[src/rtl/oled_pkg.sv]
// oled_pkg: definitions shared by the OLED init sequencer and its display-side
// receiver (oled_cmd_rx).
//   - SSD1306 command bytes used during power-up
//   - the sequencer's init command list, so both ends agree on it
//   - power-sequence FSM states, decoder states and error codes
//   - takes_arg(): true for commands that are followed by one argument byte
package oled_pkg;

    localparam logic [7:0] CMD_DISP_OFF    = 8'hAE;
    localparam logic [7:0] CMD_DISP_ON     = 8'hAF;
    localparam logic [7:0] CMD_CHARGE_PUMP = 8'h8D;
    localparam logic [7:0] CMD_CONTRAST    = 8'h81;
    localparam logic [7:0] CMD_PRECHARGE   = 8'hD9;
    localparam logic [7:0] CMD_COM_PINS    = 8'hDA;
    localparam logic [7:0] CMD_ADDR_MODE   = 8'h20;
    localparam logic [7:0] ARG_PUMP_ON     = 8'h14;

    // Init sequence sent by the sequencer. vbat is enabled just before
    // entry INIT_VBAT_IDX (the contrast command). The 8'h20 after COM_PINS
    // is that command's argument, not an addressing-mode command.
    localparam int INIT_LEN      = 12;
    localparam int INIT_VBAT_IDX = 5;
    localparam logic [7:0] INIT_CMDS [INIT_LEN] = '{
        CMD_DISP_OFF, CMD_CHARGE_PUMP, ARG_PUMP_ON, CMD_PRECHARGE, 8'hF1,
        CMD_CONTRAST, 8'h0F, 8'hA1, 8'hC8, CMD_COM_PINS, 8'h20, CMD_DISP_ON
    };

    typedef enum logic [2:0] {
        PWR_OFF  = 3'd0,
        VDD_UP   = 3'd1,
        IN_RESET = 3'd2,
        RES_DONE = 3'd3,
        VBAT_UP  = 3'd4,
        ACTIVE   = 3'd5
    } pwr_state_t;

    typedef enum logic {
        DEC_CMD = 1'b0,
        DEC_ARG = 1'b1
    } dec_state_t;

    typedef enum logic [2:0] {
        ERR_NONE        = 3'd0,
        ERR_VBAT_EARLY  = 3'd1,
        ERR_SHORT_RES   = 3'd2,
        ERR_EARLY_BYTE  = 3'd3,
        ERR_FRAMING     = 3'd4,
        ERR_DISP_UNSAFE = 3'd5
    } err_code_t;

    function automatic logic takes_arg(input logic [7:0] b);
        return (b == CMD_CHARGE_PUMP) || (b == CMD_CONTRAST) ||
               (b == CMD_PRECHARGE)   || (b == CMD_COM_PINS) ||
               (b == CMD_ADDR_MODE);
    endfunction

endpackage

[src/rtl/oled_cmd_rx_if.sv]
// oled_cmd_rx_if: the OLED power / SPI init link between the init sequencer
// (master) and the display or its loopback checker (slave).
//   sclk  serial clock, idles low; sdin is sampled on its rising edge
//   sdin  serial data, MSB first, changed while sclk is low
//   vdd   logic supply enable, active-low
//   vbat  panel supply enable, active-low
//   res   display reset, active-low
// Protocol: there is no valid/ready handshake; the master owns every signal
// and the slave only observes. A byte is eight sclk rising edges; the slave
// cannot back-pressure, so it must keep up with any sclk slower than
// clk / (2 * (SYNC_STAGES + 1)).
interface oled_cmd_rx_if;
    logic sclk;
    logic sdin;
    logic vdd;
    logic vbat;
    logic res;

    modport master (output sclk, sdin, vdd, vbat, res);
    modport slave  (input  sclk, sdin, vdd, vbat, res);
endinterface

[src/rtl/oled_spi_shift_rx.sv]
// oled_spi_shift_rx: input conditioning and byte assembly for oled_cmd_rx.
// Ports:
//   clk, rst              system clock, async active-high reset
//   sclk, sdin, vdd,      raw asynchronous link inputs
//   vbat, res
//   vdd_s, vbat_s, res_s  synchronized supply/reset levels
//   byte_valid            one-cycle strobe, cycle after the 8th sclk edge
//   byte_data             last completed byte, held
//   frame_err             one-cycle strobe when a partial byte times out
module oled_spi_shift_rx #(
    parameter int SYNC_STAGES  = 2,
    parameter int TIMEOUT_CLKS = 1000
) (
    input  logic       clk,
    input  logic       rst,
    input  logic       sclk,
    input  logic       sdin,
    input  logic       vdd,
    input  logic       vbat,
    input  logic       res,
    output logic       vdd_s,
    output logic       vbat_s,
    output logic       res_s,
    output logic       byte_valid,
    output logic [7:0] byte_data,
    output logic       frame_err
);

    localparam int IDLE_W = $clog2(TIMEOUT_CLKS + 1);

    // Bit order {vdd, vbat, res, sdin, sclk}. Supplies and reset come out
    // of reset at their inactive (high) level so the power FSM does not see
    // a false power-up while the chain fills.
    localparam logic [4:0] SYNC_RST = 5'b11100;

    logic [4:0]        sync_q [SYNC_STAGES];
    logic [4:0]        sync_out;
    logic              sclk_s;
    logic              sdin_s;
    logic              sclk_d;
    logic              sclk_rise;
    logic [6:0]        shift_q;
    logic [2:0]        bit_cnt;
    logic [IDLE_W-1:0] idle_cnt;

    always_ff @(posedge clk or posedge rst) begin
        if (rst) begin
            for (int i = 0; i < SYNC_STAGES; i++) sync_q[i] <= SYNC_RST;
        end else begin
            sync_q[0] <= {vdd, vbat, res, sdin, sclk};
            for (int i = 1; i < SYNC_STAGES; i++) sync_q[i] <= sync_q[i-1];
        end
    end

    // sdin goes through the same depth as sclk, so the synchronized data
    // bit is the one that was stable around the raw sclk rise.
    assign sync_out  = sync_q[SYNC_STAGES-1];
    assign sclk_s    = sync_out[0];
    assign sdin_s    = sync_out[1];
    assign res_s     = sync_out[2];
    assign vbat_s    = sync_out[3];
    assign vdd_s     = sync_out[4];
    assign sclk_rise = sclk_s & ~sclk_d;

    always_ff @(posedge clk or posedge rst) begin
        if (rst) begin
            sclk_d     <= 1'b0;
            shift_q    <= '0;
            bit_cnt    <= '0;
            idle_cnt   <= '0;
            byte_valid <= 1'b0;
            byte_data  <= '0;
            frame_err  <= 1'b0;
        end else begin
            sclk_d     <= sclk_s;
            byte_valid <= 1'b0;
            frame_err  <= 1'b0;
            if (!res_s) begin
                // Reset wins over a byte completing in the same cycle.
                bit_cnt  <= '0;
                idle_cnt <= '0;
            end else if (sclk_rise) begin
                shift_q  <= {shift_q[5:0], sdin_s};
                bit_cnt  <= bit_cnt + 3'd1;
                idle_cnt <= '0;
                if (bit_cnt == 3'd7) begin
                    byte_valid <= 1'b1;
                    byte_data  <= {shift_q, sdin_s};
                end
            end else if (bit_cnt != 3'd0) begin
                if (idle_cnt == IDLE_W'(TIMEOUT_CLKS - 1)) begin
                    bit_cnt   <= '0;
                    idle_cnt  <= '0;
                    frame_err <= 1'b1;
                end else begin
                    idle_cnt <= idle_cnt + IDLE_W'(1);
                end
            end else begin
                idle_cnt <= '0;
            end
        end
    end

endmodule

[src/rtl/oled_cmd_rx.sv]
// oled_cmd_rx: display-side receiver and loopback checker for the OLED init
// sequencer. Assembles SPI command bytes, decodes the SSD1306 commands that
// matter for power-up and tracks the vdd/res/vbat ordering.
// Ports:
//   clk, rst     system clock, async active-high reset
//   bus          link from the sequencer (slave modport)
//   byte_valid   one-cycle strobe per completed byte
//   byte_data    last completed byte
//   cmd_count    completed bytes, saturating at 31
//   display_on   0xAF sets, 0xAE clears
//   pump_en      charge pump state from 0x8D argument bit 2
//   contrast     argument of 0x81 (0x7F after reset)
//   init_done    power FSM reached ACTIVE
//   seq_err      sticky error flag
//   err_code     first error cause (err_code_t), 0 = none
//   pwr_state    power FSM state, for observation
//   dec_state    decoder FSM state, for observation
module oled_cmd_rx
    import oled_pkg::*;
#(
    parameter int SYNC_STAGES  = 2,
    parameter int TIMEOUT_CLKS = 1000,
    parameter int MIN_RES_CLKS = 100
) (
    input  logic         clk,
    input  logic         rst,
    oled_cmd_rx_if.slave bus,
    output logic         byte_valid,
    output logic [7:0]   byte_data,
    output logic [4:0]   cmd_count,
    output logic         display_on,
    output logic         pump_en,
    output logic [7:0]   contrast,
    output logic         init_done,
    output logic         seq_err,
    output logic [2:0]   err_code,
    output pwr_state_t   pwr_state,
    output dec_state_t   dec_state
);

    localparam int          RES_W       = $clog2(MIN_RES_CLKS + 1);
    localparam logic [7:0]  CONTRAST_RST = 8'h7F;

    logic             vdd_s, vbat_s, res_s, frame_err;
    dec_state_t       dec_next;
    pwr_state_t       pwr_next;
    logic [7:0]       pend_cmd, pend_next;
    logic             disp_next, pump_next, display_d;
    logic [7:0]       contrast_next;
    logic [RES_W-1:0] res_cnt, res_cnt_next;
    logic             af_unsafe, short_res, early_byte, vbat_early;
    err_code_t        err_q, err_new;

    oled_spi_shift_rx #(
        .SYNC_STAGES (SYNC_STAGES),
        .TIMEOUT_CLKS(TIMEOUT_CLKS)
    ) u_shift (
        .clk       (clk),
        .rst       (rst),
        .sclk      (bus.sclk),
        .sdin      (bus.sdin),
        .vdd       (bus.vdd),
        .vbat      (bus.vbat),
        .res       (bus.res),
        .vdd_s     (vdd_s),
        .vbat_s    (vbat_s),
        .res_s     (res_s),
        .byte_valid(byte_valid),
        .byte_data (byte_data),
        .frame_err (frame_err)
    );

    // Command decoder: commands with an argument park in pend_cmd until
    // the next byte arrives.
    always_comb begin
        dec_next      = dec_state;
        pend_next     = pend_cmd;
        disp_next     = display_on;
        pump_next     = pump_en;
        contrast_next = contrast;
        af_unsafe     = 1'b0;
        if (!res_s) begin
            dec_next      = DEC_CMD;
            disp_next     = 1'b0;
            pump_next     = 1'b0;
            contrast_next = CONTRAST_RST;
        end else if (byte_valid) begin
            case (dec_state)
                DEC_CMD: begin
                    if (takes_arg(byte_data)) begin
                        pend_next = byte_data;
                        dec_next  = DEC_ARG;
                    end else if (byte_data == CMD_DISP_OFF) begin
                        disp_next = 1'b0;
                    end else if (byte_data == CMD_DISP_ON) begin
                        disp_next = 1'b1;
                        af_unsafe = !pump_en || vbat_s;
                    end
                end
                DEC_ARG: begin
                    if (pend_cmd == CMD_CHARGE_PUMP) pump_next = byte_data[2];
                    else if (pend_cmd == CMD_CONTRAST) contrast_next = byte_data;
                    dec_next = DEC_CMD;
                end
                default: dec_next = DEC_CMD;
            endcase
        end
    end

    // Power sequence. res_cnt holds the number of clk cycles res has been
    // low, saturating at MIN_RES_CLKS.
    always_comb begin
        pwr_next     = pwr_state;
        res_cnt_next = res_cnt;
        short_res    = 1'b0;
        if (vdd_s) begin
            pwr_next = PWR_OFF;
        end else begin
            case (pwr_state)
                PWR_OFF: pwr_next = VDD_UP;
                VDD_UP: begin
                    if (!res_s) begin
                        pwr_next     = IN_RESET;
                        res_cnt_next = RES_W'(1);
                    end
                end
                IN_RESET: begin
                    if (res_s) begin
                        pwr_next  = RES_DONE;
                        short_res = (res_cnt < RES_W'(MIN_RES_CLKS));
                    end else if (res_cnt < RES_W'(MIN_RES_CLKS)) begin
                        res_cnt_next = res_cnt + RES_W'(1);
                    end
                end
                RES_DONE: if (!vbat_s) pwr_next = VBAT_UP;
                VBAT_UP:  if (display_on && !display_d && pump_en) pwr_next = ACTIVE;
                ACTIVE:   pwr_next = ACTIVE;
                default:  pwr_next = PWR_OFF;
            endcase
        end
    end

    // Lower code wins when several errors fire together.
    always_comb begin
        vbat_early = !vbat_s && vdd_s;
        early_byte = byte_valid &&
                     ((pwr_state == PWR_OFF) || (pwr_state == VDD_UP) ||
                      (pwr_state == IN_RESET));
        err_new = ERR_NONE;
        if (vbat_early)      err_new = ERR_VBAT_EARLY;
        else if (short_res)  err_new = ERR_SHORT_RES;
        else if (early_byte) err_new = ERR_EARLY_BYTE;
        else if (frame_err)  err_new = ERR_FRAMING;
        else if (af_unsafe)  err_new = ERR_DISP_UNSAFE;
    end

    always_ff @(posedge clk or posedge rst) begin
        if (rst) begin
            dec_state  <= DEC_CMD;
            pend_cmd   <= '0;
            display_on <= 1'b0;
            pump_en    <= 1'b0;
            contrast   <= CONTRAST_RST;
            display_d  <= 1'b0;
            pwr_state  <= PWR_OFF;
            res_cnt    <= '0;
            err_q      <= ERR_NONE;
            cmd_count  <= '0;
        end else begin
            dec_state  <= dec_next;
            pend_cmd   <= pend_next;
            display_on <= disp_next;
            pump_en    <= pump_next;
            contrast   <= contrast_next;
            display_d  <= display_on;
            pwr_state  <= pwr_next;
            res_cnt    <= res_cnt_next;
            if (err_q == ERR_NONE) err_q <= err_new;
            if (byte_valid && (cmd_count != 5'd31)) cmd_count <= cmd_count + 5'd1;
        end
    end

    assign init_done = (pwr_state == ACTIVE);
    assign seq_err   = (err_q != ERR_NONE);
    assign err_code  = err_q;

endmodule

[src/flat_wrapper.sv]
// flat-port wrapper written by rule: the top's interface ports become plain ports
module oled_cmd_rx_flat import oled_pkg::*;
#(
    parameter int SYNC_STAGES  = 2,
    parameter int TIMEOUT_CLKS = 1000,
    parameter int MIN_RES_CLKS = 100
)
  (clk, rst, byte_valid, byte_data, cmd_count, display_on, pump_en, contrast, init_done, seq_err, err_code, pwr_state, dec_state, bus_sclk, bus_sdin, bus_vdd, bus_vbat, bus_res);
  oled_cmd_rx_if bus_i ();
  input  logic clk;
  input  logic rst;
  output logic byte_valid;
  output logic [7:0] byte_data;
  output logic [4:0] cmd_count;
  output logic display_on;
  output logic pump_en;
  output logic [7:0] contrast;
  output logic init_done;
  output logic seq_err;
  output logic [2:0] err_code;
  output pwr_state_t pwr_state;
  output dec_state_t dec_state;
  input wire logic [$bits(bus_i.sclk)-1:0] bus_sclk;
  input wire logic [$bits(bus_i.sdin)-1:0] bus_sdin;
  input wire logic [$bits(bus_i.vdd)-1:0] bus_vdd;
  input wire logic [$bits(bus_i.vbat)-1:0] bus_vbat;
  input wire logic [$bits(bus_i.res)-1:0] bus_res;
  assign bus_i.sclk = bus_sclk;
  assign bus_i.sdin = bus_sdin;
  assign bus_i.vdd = bus_vdd;
  assign bus_i.vbat = bus_vbat;
  assign bus_i.res = bus_res;
  oled_cmd_rx #(.SYNC_STAGES(SYNC_STAGES), .TIMEOUT_CLKS(TIMEOUT_CLKS), .MIN_RES_CLKS(MIN_RES_CLKS)) u_core (.clk(clk), .rst(rst), .bus(bus_i), .byte_valid(byte_valid), .byte_data(byte_data), .cmd_count(cmd_count), .display_on(display_on), .pump_en(pump_en), .contrast(contrast), .init_done(init_done), .seq_err(seq_err), .err_code(err_code), .pwr_state(pwr_state), .dec_state(dec_state));
endmodule
[config.mk]
export PLATFORM = ihp-sg13g2
export DESIGN_NAME = oled_cmd_rx_flat
export DESIGN_NICKNAME = d
export VERILOG_FILES = /design/src/rtl/oled_pkg.sv /design/src/rtl/oled_cmd_rx_if.sv /design/src/rtl/oled_spi_shift_rx.sv /design/src/rtl/oled_cmd_rx.sv /design/src/flat_wrapper.sv
export SDC_FILE = /design/constraint.sdc
export NUM_CORES = 1
export LEC_CHECK = 0
export ABC_AREA = 1
export BUFFER_PORTS_ARGS = -buffer_cell sg13g2_buf_4
export CAP_MARGIN = 0
export CORE_AREA = 30 30 140 143
export DETAILED_ROUTE_END_ITERATION = 7
export DIE_AREA = 0 0 170 173
export PLACE_DENSITY = 0.77
export SLEW_MARGIN = 20
export SYNTH_ARGS = -nofsm -noshare
export SYNTH_HDL_FRONTEND = slang
export SYNTH_SLANG_ARGS = --single-unit
[constraint.sdc]
create_clock -name clk -period 3.9 [get_ports clk]
set_input_delay 0.585 -clock clk [delete_from_list [all_inputs] [get_ports clk]]
set_output_delay 0.585 -clock clk [all_outputs]
set_load 0.01 [all_outputs]
==> results of run 1 <==
==> kinds of logic after synthesis <==
logic type             after synthesis  synth area share
AO/OA/AOI/OAI                       54           0.07761
buffers and inverters               61           0.06030
multiplexers                         1          0.002792
flip-flops                          79            0.5955
XOR/XNOR                             4          0.008934
AND/OR/NAND/NOR                    200            0.2549
==> report_power, final <==
part | internal, W | switching (W) | total, W
logic | 0.0000653 | 0.0000974 | 0.000163
clock network | 0.000309 | 0.000198 | 0.000508
registers | 0.00117 | 0.0000386 | 0.00121
==> through the flow <==
stage | hold slack [ns] | std cells | util | worst slack (ns)
2_1_floorplan | 0.1836 | 399 | - | 1.736
3_3_place_gp | 0.1856 | 453 | 0.5959 | 2.259
3_5_place_dp | 0.1842 | 453 | 0.5959 | 2.213
4_1_cts | 0.1899 | 471 | 0.6290 | 2.268
5_1_grt | 0.1969 | 471 | 0.6290 | 2.174
6_report | 0.1920 | 471 | 0.6290 | 2.281
==> how the worst max path moves through the flow <==
stage | start | to | slack, ns
floorplan | rst | u_core.cmd_count[0]$_DFFE_PP0P_ | 1.74
global placement | rst | u_core.u_shift.byte_data[5]$_DFFE_PP0P_ | 2.26
detailed placement | rst | u_core.u_shift.byte_data[7]$_DFFE_PP0P_ | 2.21
CTS | u_core.pwr_state[2]$_DFFE_PP0P_ | init_done | 2.27
global route | u_core.pwr_state[2]$_DFFE_PP0P_ | init_done | 2.17
finish | u_core.pwr_state[2]$_DFFE_PP0P_ | init_done | 2.28
==> metal layers <==
metal / wire [um] / vias to the layer above / global-route usage
Metal2: 5975 / 1229 / 0.1298
Metal3: 4550 / 35 / 0.07742
Metal4: 150 / 0 / 0.0005933
Metal1: - / 1485 / -
Metal5: 0 / - / 0
==> cell usage in the layout (no fill, tap or decap) <==
cell       n
nand2_1   90
dfrbpq_1  79
inv_1     53
buf_4     40
o21ai_1   32
nand3_1   31
nor2_1    31
a21oi_1   19
buf_1     19
buf_8     16
nor3_1    13
nand2b_1   7
nor2b_1    6
inv_4      5
nand2_2    5
nor2_2     4
nand4_1    4
xnor2_1    3
nand3b_1   2
a21oi_2    2
xor2_1     1
or2_1      1
nor4_2     1
nor4_1     1
nor2b_2    1
nor3_2     1
nand2b_2   1
and2_1     1
a21o_1     1
mux2_1     1
==> flip-flops by register name, summed over array words and instances, names as in the netlist <==
name,count
u_core.cmd_count,5
u_core.contrast,8
u_core.dec_state,1
u_core.display_d,1
u_core.display_on,1
u_core.err_code,3
u_core.pend_cmd,8
u_core.pump_en,1
u_core.pwr_state,3
u_core.res_cnt,7
u_core.u_shift.bit_cnt,3
u_core.u_shift.byte_data,8
u_core.u_shift.byte_valid,1
u_core.u_shift.frame_err,1
u_core.u_shift.idle_cnt,10
u_core.u_shift.sclk_d,1
u_core.u_shift.shift_q,7
u_core.u_shift.sync_out,5
u_core.u_shift.sync_q,5
==> area by class of cell <==
class                           count  area [um2]  area share
Clock inverter                      1       5.443   0.0007213
Multi-Input combinational cell    259        2237      0.2965
Sequential cell                    79        3870      0.5129
Clock buffer                       17       391.9     0.05194
Timing Repair Buffer               58       704.0     0.09329
Inverter                           57       337.5     0.04472
==> flow_metrics.env, run 1 <==
export IMPL_hold_viol=0
export IMPL_worst_path_largest_cell_delay_ns=0.29
export IMPL_drt_vias_per_instance=5.837
export IMPL_finalSetupViolations=0
export IMPL_core_um2=12000
export IMPL_p_leak_nw=321.4
export IMPL_place_gp_congestion=0.4847
export IMPL_crit_arrival_ns=1.03
export IMPL_power_total_w=0.001877
export IMPL_period_needed_ns=1.619
export IMPL_crit_buf_inv=1
export IMPL_cp_max_fo=7
export IMPL_drt_initial_drc_count=169
export IMPL_nWellTaps=0
export IMPL_finalCritPeriodShare=0.4151
export IMPL_crit_type="reg -> out"
export IMPL_synthesis_instances=399
export IMPL_grt_pass1_wl_mm=17.15
export IMPL_grt_pass1_vias=2762
export IMPL_fillers=609
export IMPL_root_buffer="buf_4"
export IMPL_synth_most_common_cell="nand2_1"
export IMPL_powerDensity_nw_per_um2=248.8
export IMPL_num_vias=2749
export IMPL_status="finished with violations"
export IMPL_placed_area_um2=7149
export IMPL_avgSynthCellArea_um2=16.29
export IMPL_relSlewSlack=0.8460
export IMPL_slew_viol_final=0
export IMPL_synth_top_flop_cell="dfrbpq_1"
export IMPL_syn_to_final_growth_pct=16.11
export IMPL_antenna_found_initial=0
export IMPL_placementRows=29
export IMPL_grt_max_degree=17
export IMPL_io_pins=40
export IMPL_max_cap_violations=0
export IMPL_ys_types=31
export IMPL_cts_resized=0
export IMPL_hold_path_depth=0
export IMPL_dr_pass1_iters=4
export IMPL_r2r_start="u_core.pwr_state[2]$_DFFE_PP0P_"
export IMPL_drive_above_1_share=0.1614
export IMPL_hold_buffers=0
export IMPL_track_usage=0.05067
export IMPL_r2r_slack_ns=2.51
export IMPL_reg2reg_to="u_core.res_cnt[0]$_DFFE_PP0P_"
export IMPL_cts_htree_levels=4
export IMPL_min_from="u_core.u_shift.sync_q[8]$_DFF_PP1_"
export IMPL_yosysTopAreaCellShare=0.5955
export IMPL_yosysSeqAreaShare=0.5955
export IMPL_cpLargestDelayFamily="flip-flops"
export IMPL_synth_commonest_cells="nand2_1 (90), dfrbpq_1 (79), inv_1 (52)"
export IMPL_fin_area_um2=7546
export IMPL_portBuffers=39
export IMPL_drc=0
export IMPL_ant_nets=0
export IMPL_cp_slowest_cell="dfrbpq_1"
export IMPL_ir_worst_vdd_mv=2.939
export IMPL_fmaxAchievable_mhz=617.7
export IMPL_cts_sinks=79
export IMPL_place_detailed_hpwl_mm=8.271
export IMPL_yosysTopAreaCell="dfrbpq_1"
export IMPL_worstHoldEndpoint="u_core.u_shift.sync_out[3]$_DFF_PP1_"
export IMPL_die_area_um2=29410
export IMPL_cts_tree="done"
export IMPL_yosys_warnings=1
export IMPL_drv_fanout=1
export IMPL_path_cells="nand2_1, nor2_1, buf_4"
export IMPL_cts_made_buffers=17
export IMPL_violations="fanout limit"
export IMPL_cp_depth=3
export IMPL_clk_pin_slew_ns=0.03
export IMPL_clk_latency_ns=0.33
export IMPL_reg2reg_depth=9
export IMPL_fin_skew_ns=0.004635
export IMPL_fin_tns_setup_ns=0
export IMPL_cp_data_required_time_ns=3.31
export IMPL_ys_ff_latch=79
export IMPL_wl_per_cell_um=22.67
export IMPL_drt_total_wl_mm=10.68
export IMPL_crit_path_end_kind="output port"
export IMPL_die_h_um=173
export IMPL_tightestPinTransition_ns=0.3862
export IMPL_hp_class="reg -> reg"
export IMPL_start_kind="register"
export IMPL_grt_setup_unrepaired="false"
export IMPL_cts_setup_buffers=0
export IMPL_start_util=0.5417
export IMPL_synth_area_um2=6499
export IMPL_cts_buffer_depth=2
export IMPL_n_antenna_cell=0
export IMPL_synth_fp_nets=406
export IMPL_die_w_um=170
export IMPL_overflow=0
export IMPL_fin_nets=479
export IMPL_synthTopCellsByArea="dfrbpq_1 (60%), nand2_1 (10%), o21ai_1 (4.5%), inv_1 (4.4%), nand3_1 (4.3%)"
No activity file was read; power rests on OpenSTA's default activity.
==> run 2: changes to the inputs <==
Settings changed: ABC_AREA 1 to 0, CORE_AREA 30 30 140 143 to 30 30 139 142, DIE_AREA 0 0 170 173 to 0 0 169 172.
Clock period 3.9 ns to 1.5 ns, I/O delays scaled along.
==> run 2 against run 1 <==
  * The flow still finishes with violations (fanout limit)
  * Clock skew is 0.0032 ns higher
  * Die area is 1.2% lower
  * Register-to-register slack got worse by 2.2 ns
  * Utilization decreased by 0.24 points
  * Clock-buffer cell count unchanged
  * Area after synthesis is 3.0% lower
  * Hold slack worse by 0.036 ns
  * Largest power group unchanged
==> flow_metrics.env, run 2 <==
export IMPL_status="finished with violations"
export IMPL_violations="fanout limit"
export IMPL_start_util=0.5301
export IMPL_die_w_um=169
export IMPL_fmaxAchievable_mhz=819.1
export IMPL_place_detailed_hpwl_mm=7.646
export IMPL_dp_cells=377
export IMPL_core_um2=11890
export IMPL_cts_tree="done"
export IMPL_max_cap_violations=0
export IMPL_wl_metal3_mm=4.056
export IMPL_crit_start="u_core.u_shift.byte_data[1]$_DFFE_PP0P_"
export IMPL_synth_fp_nets=327
export IMPL_fin_area_um2=7452
export IMPL_grt_setup_unrepaired="false"
export IMPL_clk_pin_slew_ns=0.03
export IMPL_overflow=0
export IMPL_path_cells="nand4_1, nor4_1, nand3b_1, mux2_1, nor2b_1"
export IMPL_r2r_slack_ns=0.28
export IMPL_cts_buffer_depth=2
export IMPL_grt_max_degree=17
export IMPL_grt_pass1_wl_mm=15.88
export IMPL_track_usage=0.04860
export IMPL_placed_area_um2=6973
export IMPL_ys_types=32
export IMPL_cp_max_fo=8
export IMPL_ys_ff_latch=79
export IMPL_start_kind="register"
export IMPL_portBuffers=39
export IMPL_hold_buffers=4
export IMPL_layout_commonest_cell="dfrbpq_1"
export IMPL_io_pins=40
export IMPL_placementRows=29
export IMPL_tightestPinTransition_ns=0.3218
export IMPL_synth_top_flop_cell="dfrbpq_1"
export IMPL_powerDensity_nw_per_um2=609.8
export IMPL_synthTopCellsByArea="dfrbpq_1 (61%), o21ai_1 (5.0%), mux2_1 (4.0%), nor2_1 (3.3%), nand2_1 (2.9%)"
export IMPL_ant_nets=0
export IMPL_crit_arrival_ns=1.43
export IMPL_largest_register="u_core.u_shift.idle_cnt"
export IMPL_yosys_warnings=1
export IMPL_fin_nets=408
export IMPL_synth_simple_gate_area_frac=0.1805
export IMPL_p_leak_nw=323.7
export IMPL_crit_path_end_kind="register"
export IMPL_drv_fanout=1
export IMPL_relSlewSlack=0.8717
export IMPL_synth_xor_area_share=0.02303
export IMPL_n_antenna_cell=0
export IMPL_instances_no_fill=400
export IMPL_route_layer_metal2_wl_mm=5.798
export IMPL_cts_htree_levels=4
export IMPL_finalSetupViolations=0
export IMPL_final_seq_area_um2=3870
export IMPL_place_gp_congestion=0.4864
export IMPL_yosysTopAreaCell="dfrbpq_1"
export IMPL_r2r_start="u_core.u_shift.byte_data[1]$_DFFE_PP0P_"
export IMPL_hp_class="in -> async"
export IMPL_antenna_found_initial=0
export IMPL_multi_input_area_um2=2244
export IMPL_drt_total_wl_mm=9.937
export IMPL_synth_mux_area_frac=0.06563
export IMPL_synth_compound_area_share=0.08692
export IMPL_period_needed_ns=1.221
export IMPL_ir_worst_vdd_mv=15.18
export IMPL_nWellTaps=0
export IMPL_cp_slowest_cell="nor4_1"
export IMPL_syn_to_final_growth_pct=18.22
export IMPL_mostFrequentLayoutCells="dfrbpq_1 (79), buf_4 (40), o21ai_1 (35)"
export IMPL_largest_register_ffs=10
export IMPL_die_h_um=172
export IMPL_drt_initial_drc_count=116
export IMPL_die_area_um2=29070
export IMPL_route_metal4_wl_um=81
export IMPL_finalCritPeriodShare=0.8139
export IMPL_yosysTopAreaCellShare=0.6140
export IMPL_cts_sinks=79
export IMPL_crit_type="reg -> reg"
export IMPL_synth_commonest_cells="dfrbpq_1 (79), o21ai_1 (35), nor2_1 (29)"
export IMPL_synth_most_common_cell="dfrbpq_1"
export IMPL_cp_data_required_time_ns=1.71
export IMPL_drt_vias_per_instance=6.063
export IMPL_dr_pass1_iters=4
export IMPL_root_buffer="buf_4"
export IMPL_drc=0
export IMPL_grt_pass1_vias=2527
export IMPL_num_vias=2425
export IMPL_cts_resized=0
export IMPL_fin_tns_setup_ns=0
export IMPL_wl_per_cell_um=24.84
export IMPL_cts_setup_buffers=0
export IMPL_synthesis_instances=320
export IMPL_hold_viol=0
export IMPL_avgSynthCellArea_um2=19.70
export IMPL_yosysSeqAreaShare=0.6140
export IMPL_slew_viol_final=0
export IMPL_synth_area_um2=6303
export IMPL_fin_skew_ns=0.007881
export IMPL_cts_made_buffers=17
export IMPL_clk_latency_ns=0.33
export IMPL_fillers=583
export IMPL_drive_above_1_share=0.1825
export IMPL_synth_comb_area_leader="simple AND/OR/NAND/NOR gates"
export IMPL_worst_path_largest_cell_delay_ns=0.28
-- run 2: changes by cell type after synthesis, sizes merged, moves of 6 or more --
cell and delta:
mux2 +21, nor3 -11, and2 +6, inv -38
nand3 -22, nor2b +7, nand2 -69
-- run 2: path summary, 6_finish.rpt --
| check | cells past startpoint | to |
|---|---|---|
| max | 5 | u_core.display_on$_DFFE_PP0P_ |
| min | 2 | u_core.u_shift.bit_cnt[1]$_DFFE_PP0P_ |
| max reg2reg | 5 | u_core.display_on$_DFFE_PP0P_ |
| min reg2reg | 0 | u_core.u_shift.sync_out[4]$_DFF_PP1_ |
| max in group asynchronous | 4 | u_core.u_shift.byte_data[3]$_DFFE_PP0P_ |
| min in group clk | 0 | u_core.u_shift.sync_out[4]$_DFF_PP1_ |
-- run 2: layout make-up --
class / instances / area share
clock buffer: 17 / 0.05259
timing repair buffer: 69 / 0.1120
inverter: 19 / 0.01412
clock inverter: 1 / 0.0007305
sequential: 79 / 0.5194
multi-input combinational: 215 / 0.3012
-- run 2: logic make-up after synthesis --
family / after synthesis
XOR/XNOR: 10
AO/OA/AOI/OAI: 58
flip-flops: 79
buffers and inverters: 26
AND/OR/NAND/NOR: 125
multiplexers: 22
-- run 2: worst max-delay path: cells and delay by family, from the launching register on --
kind,cells,cell delay [ns]
DFF,1,0.27
and+or+nand+nor,4,0.68
muxes,1,0.16
-- run 2: per-stage QoR --
step	utilization	hold WS, ns	total power [W]	worst slack [ns]
after floorplan	-	0.1836	0.003175	0.3797
after global placement	0.5864	0.1848	0.003235	0.3544
after detailed placement	0.5864	0.1845	0.003246	0.3141
after CTS	0.6253	0.0008127	0.004574	0.2711
after global routing	0.6266	0.1379	0.004667	0.1960
final	0.6266	0.1561	0.004544	0.2792
-- run 2: where the power goes --
| part | internal (W) | switching, W |
|---|---|---|
| sequential | 0.00298 | 0.0000655 |
| clock | 0.000804 | 0.000513 |
| combinational | 0.000103 | 0.0000784 |
-- run 2: per-layer routing --
metal,part of all wire,track usage
Metal5,0,0
Metal4,0.0082,0
Metal3,0.41,0.07125
Metal2,0.58,0.1306
==> run 3: changes to the inputs <==
Settings changed: ABC_AREA 0 to 1, CORE_AREA 30 30 139 142 to 30 30 143 146, DIE_AREA 0 0 169 172 to 0 0 173 176.
Clock period 1.5 ns to 1.1 ns, I/O delays scaled along.
==> run 3 against run 2 <==
  * The flow still finishes with violations (fanout limit)
  * Flip-flop and latch count unchanged
  * Sequential power rose by 40%
  * Cell count rose by 27%
  * Via count is 19% higher
  * Critical path depth rose by 3
  * Final area up 7.0%
  * First-iteration DRC count up 7.8%
  * Non-clock buffer count increased by 26
  * Critical path type unchanged
  * Largest power group unchanged
==> flow_metrics.env, run 3 (synthesized netlist as in run 1, its figures left out) <==
export IMPL_drive_above_1_share=0.2146
export IMPL_drt_total_wl_mm=11.02
export IMPL_status="finished with violations"
export IMPL_layout_commonest_cell="nand2_1"
export IMPL_largest_register="u_core.u_shift.idle_cnt"
export IMPL_cp_data_required_time_ns=1.31
export IMPL_setup_slack_ns=0.02482
export IMPL_period_needed_ns=1.075
export IMPL_overflow=0
export IMPL_mostFrequentLayoutCells="nand2_1 (87), dfrbpq_1 (71), inv_1 (50)"
export IMPL_clk_latency_ns=0.34
export IMPL_reg2reg_to="u_core.res_cnt[4]$_DFFE_PP0P_"
export IMPL_finalSetupViolations=0
export IMPL_clk_pin_slew_ns=0.03
export IMPL_antenna_found_initial=0
export IMPL_hold_viol=0
export IMPL_die_area_um2=30450
export IMPL_max_cap_violations=0
export IMPL_cts_buffer_depth=2
export IMPL_crit_path_end_kind="register"
export IMPL_dpl_worst_slack_ns=0.02042
export IMPL_portBuffers=39
export IMPL_drt_vias_per_instance=5.677
export IMPL_fin_skew_ns=0.006307
export IMPL_io_pins=40
export IMPL_ir_worst_vdd_mv=12.21
export IMPL_grt_pass1_vias=2858
export IMPL_cts_htree_levels=4
export IMPL_route_metal4_wl_um=197
export IMPL_r2r_slack_ns=0.02
export IMPL_placementRows=30
export IMPL_r2r_start="u_core.pwr_state[1]$_DFFE_PP0P_"
export IMPL_violations="fanout limit"
export IMPL_drc=0
export IMPL_num_vias=2884
export IMPL_drt_initial_drc_count=125
export IMPL_root_buffer="buf_4"
export IMPL_die_h_um=176
export IMPL_ant_nets=0
export IMPL_start_kind="register"
export IMPL_cts_made_buffers=17
export IMPL_die_w_um=173
export IMPL_tightestPinTransition_ns=0.2291
export IMPL_grt_max_degree=17
export IMPL_syn_to_final_growth_pct=22.70
export IMPL_p_leak_nw=348.6
export IMPL_hp_class="in -> async"
export IMPL_nWellTaps=0
export IMPL_fin_hold_ws_ns=0.08758
export IMPL_place_gp_congestion=0.5163
export IMPL_cts_tree="done"
export IMPL_wl_metal3_mm=4.413
export IMPL_largest_register_ffs=10
export IMPL_start_util=0.5103
export IMPL_finalCritPeriodShare=0.9774
export IMPL_drv_fanout=1
export IMPL_crit_type="reg -> reg"
export IMPL_reg2reg_depth=8
export IMPL_maxUsedRoutingLayer="Metal4"
export IMPL_wl_per_cell_um=21.69
export IMPL_n_antenna_cell=0
export IMPL_cp_max_fo=8
export IMPL_track_usage=0.04966
export IMPL_power_total_w=0.006756
export IMPL_dr_pass1_iters=4
export IMPL_grt_pass1_wl_mm=17.60
export IMPL_cts_sinks=79
export IMPL_crit_arrival_ns=1.28
export IMPL_route_layer_metal2_wl_mm=6.406
export IMPL_slew_viol_final=0
export IMPL_fin_nets=516
export IMPL_powerDensity_nw_per_um2=847.2
export IMPL_fmaxAchievable_mhz=930.1
export IMPL_core_um2=12740
export IMPL_place_detailed_hpwl_mm=8.225
export IMPL_relSlewSlack=0.9086
[run 3: cell types whose count changed in the layout (fill, tap and decap cells not counted), moves of 9 or more]
cell / delta
buf_2: +9
buf_1: +14
nand2_1: +62
mux2_1: -13
inv_1: +31
nand3_1: +22
[run 3: how the worst max path moves through the flow]
stage	to	from
final	u_core.res_cnt[4]$_DFFE_PP0P_	u_core.pwr_state[1]$_DFFE_PP0P_
after global routing	u_core.res_cnt[5]$_DFFE_PP0P_	u_core.res_cnt[0]$_DFFE_PP0P_
after CTS	u_core.pwr_state[1]$_DFFE_PP0P_	u_core.pwr_state[0]$_DFFE_PP0P_
after detailed placement	u_core.pwr_state[1]$_DFFE_PP0P_	u_core.pwr_state[0]$_DFFE_PP0P_
after global placement	u_core.pend_cmd[0]$_DFFE_PP0P_	u_core.u_shift.byte_data[7]$_DFFE_PP0P_
after floorplan	u_core.cmd_count[0]$_DFFE_PP0P_	rst
[run 3: worst max-delay path, stage by stage (launching register included)]
cell and delay [ns]:
dfrbpq_1 0.20, inv_1 0.08, nand3_1 0.12, a21oi_2 0.12
nand2_2 0.07, nor2_2 0.14, inv_4 0.07, buf_1 0.09
o21ai_1 0.08
[run 3: layer usage]
| metal | up-vias | GRT usage |
|---|---|---|
| Metal5 | - | 0 |
| Metal1 | 1570 | - |
| Metal2 | 1271 | 0.1304 |
| Metal3 | 43 | 0.07492 |
| Metal4 | 0 | 0 |
[run 3: final cells by class]
type                       instances  area (um2)
multi-input combinational        259        2270
fill                             649        4763
timing repair buffer              95        1080
clock inverter                     1       5.443
inverter                          57       342.9
sequential                        79        3885
clock buffer                      17       391.9
[run 3: what timing repair did]
| item | 4_1_cts | 5_1_grt |
|---|---|---|
| cloned | 0 | 0 |
| endpoints found under the setup margin | 1 | 28 |
| resized for setup | 4 | 22 |
| hold buffers | 5 | 0 |
| hold endpoints to repair | 5 | 0 |
| setup buffers | 0 | 16 |
| pin swaps | 0 | 10 |
[run 3: power breakdown]
group	switching (W)	internal, W	total [W]
Combinational	0.000386	0.000302	0.000689
Sequential	0.000122	0.00415	0.00427
Clock	0.000699	0.00110	0.00180
Total	0.00121	0.00555	0.00676
[run 3: through the flow]
| stage | instances | util | cell area, um2 | setup TNS, ns |
|---|---|---|---|---|
| final | 508 | 0.6261 | 7974 | 0 |
| after floorplan | 399 | - | 6501 | 0 |
| after global placement | 470 | 0.5724 | 7290 | 0 |
| after detailed placement | 470 | 0.5724 | 7290 | 0 |
| after CTS | 492 | 0.6111 | 7784 | 0 |
| after global routing | 508 | 0.6261 | 7974 | -0.1215 |
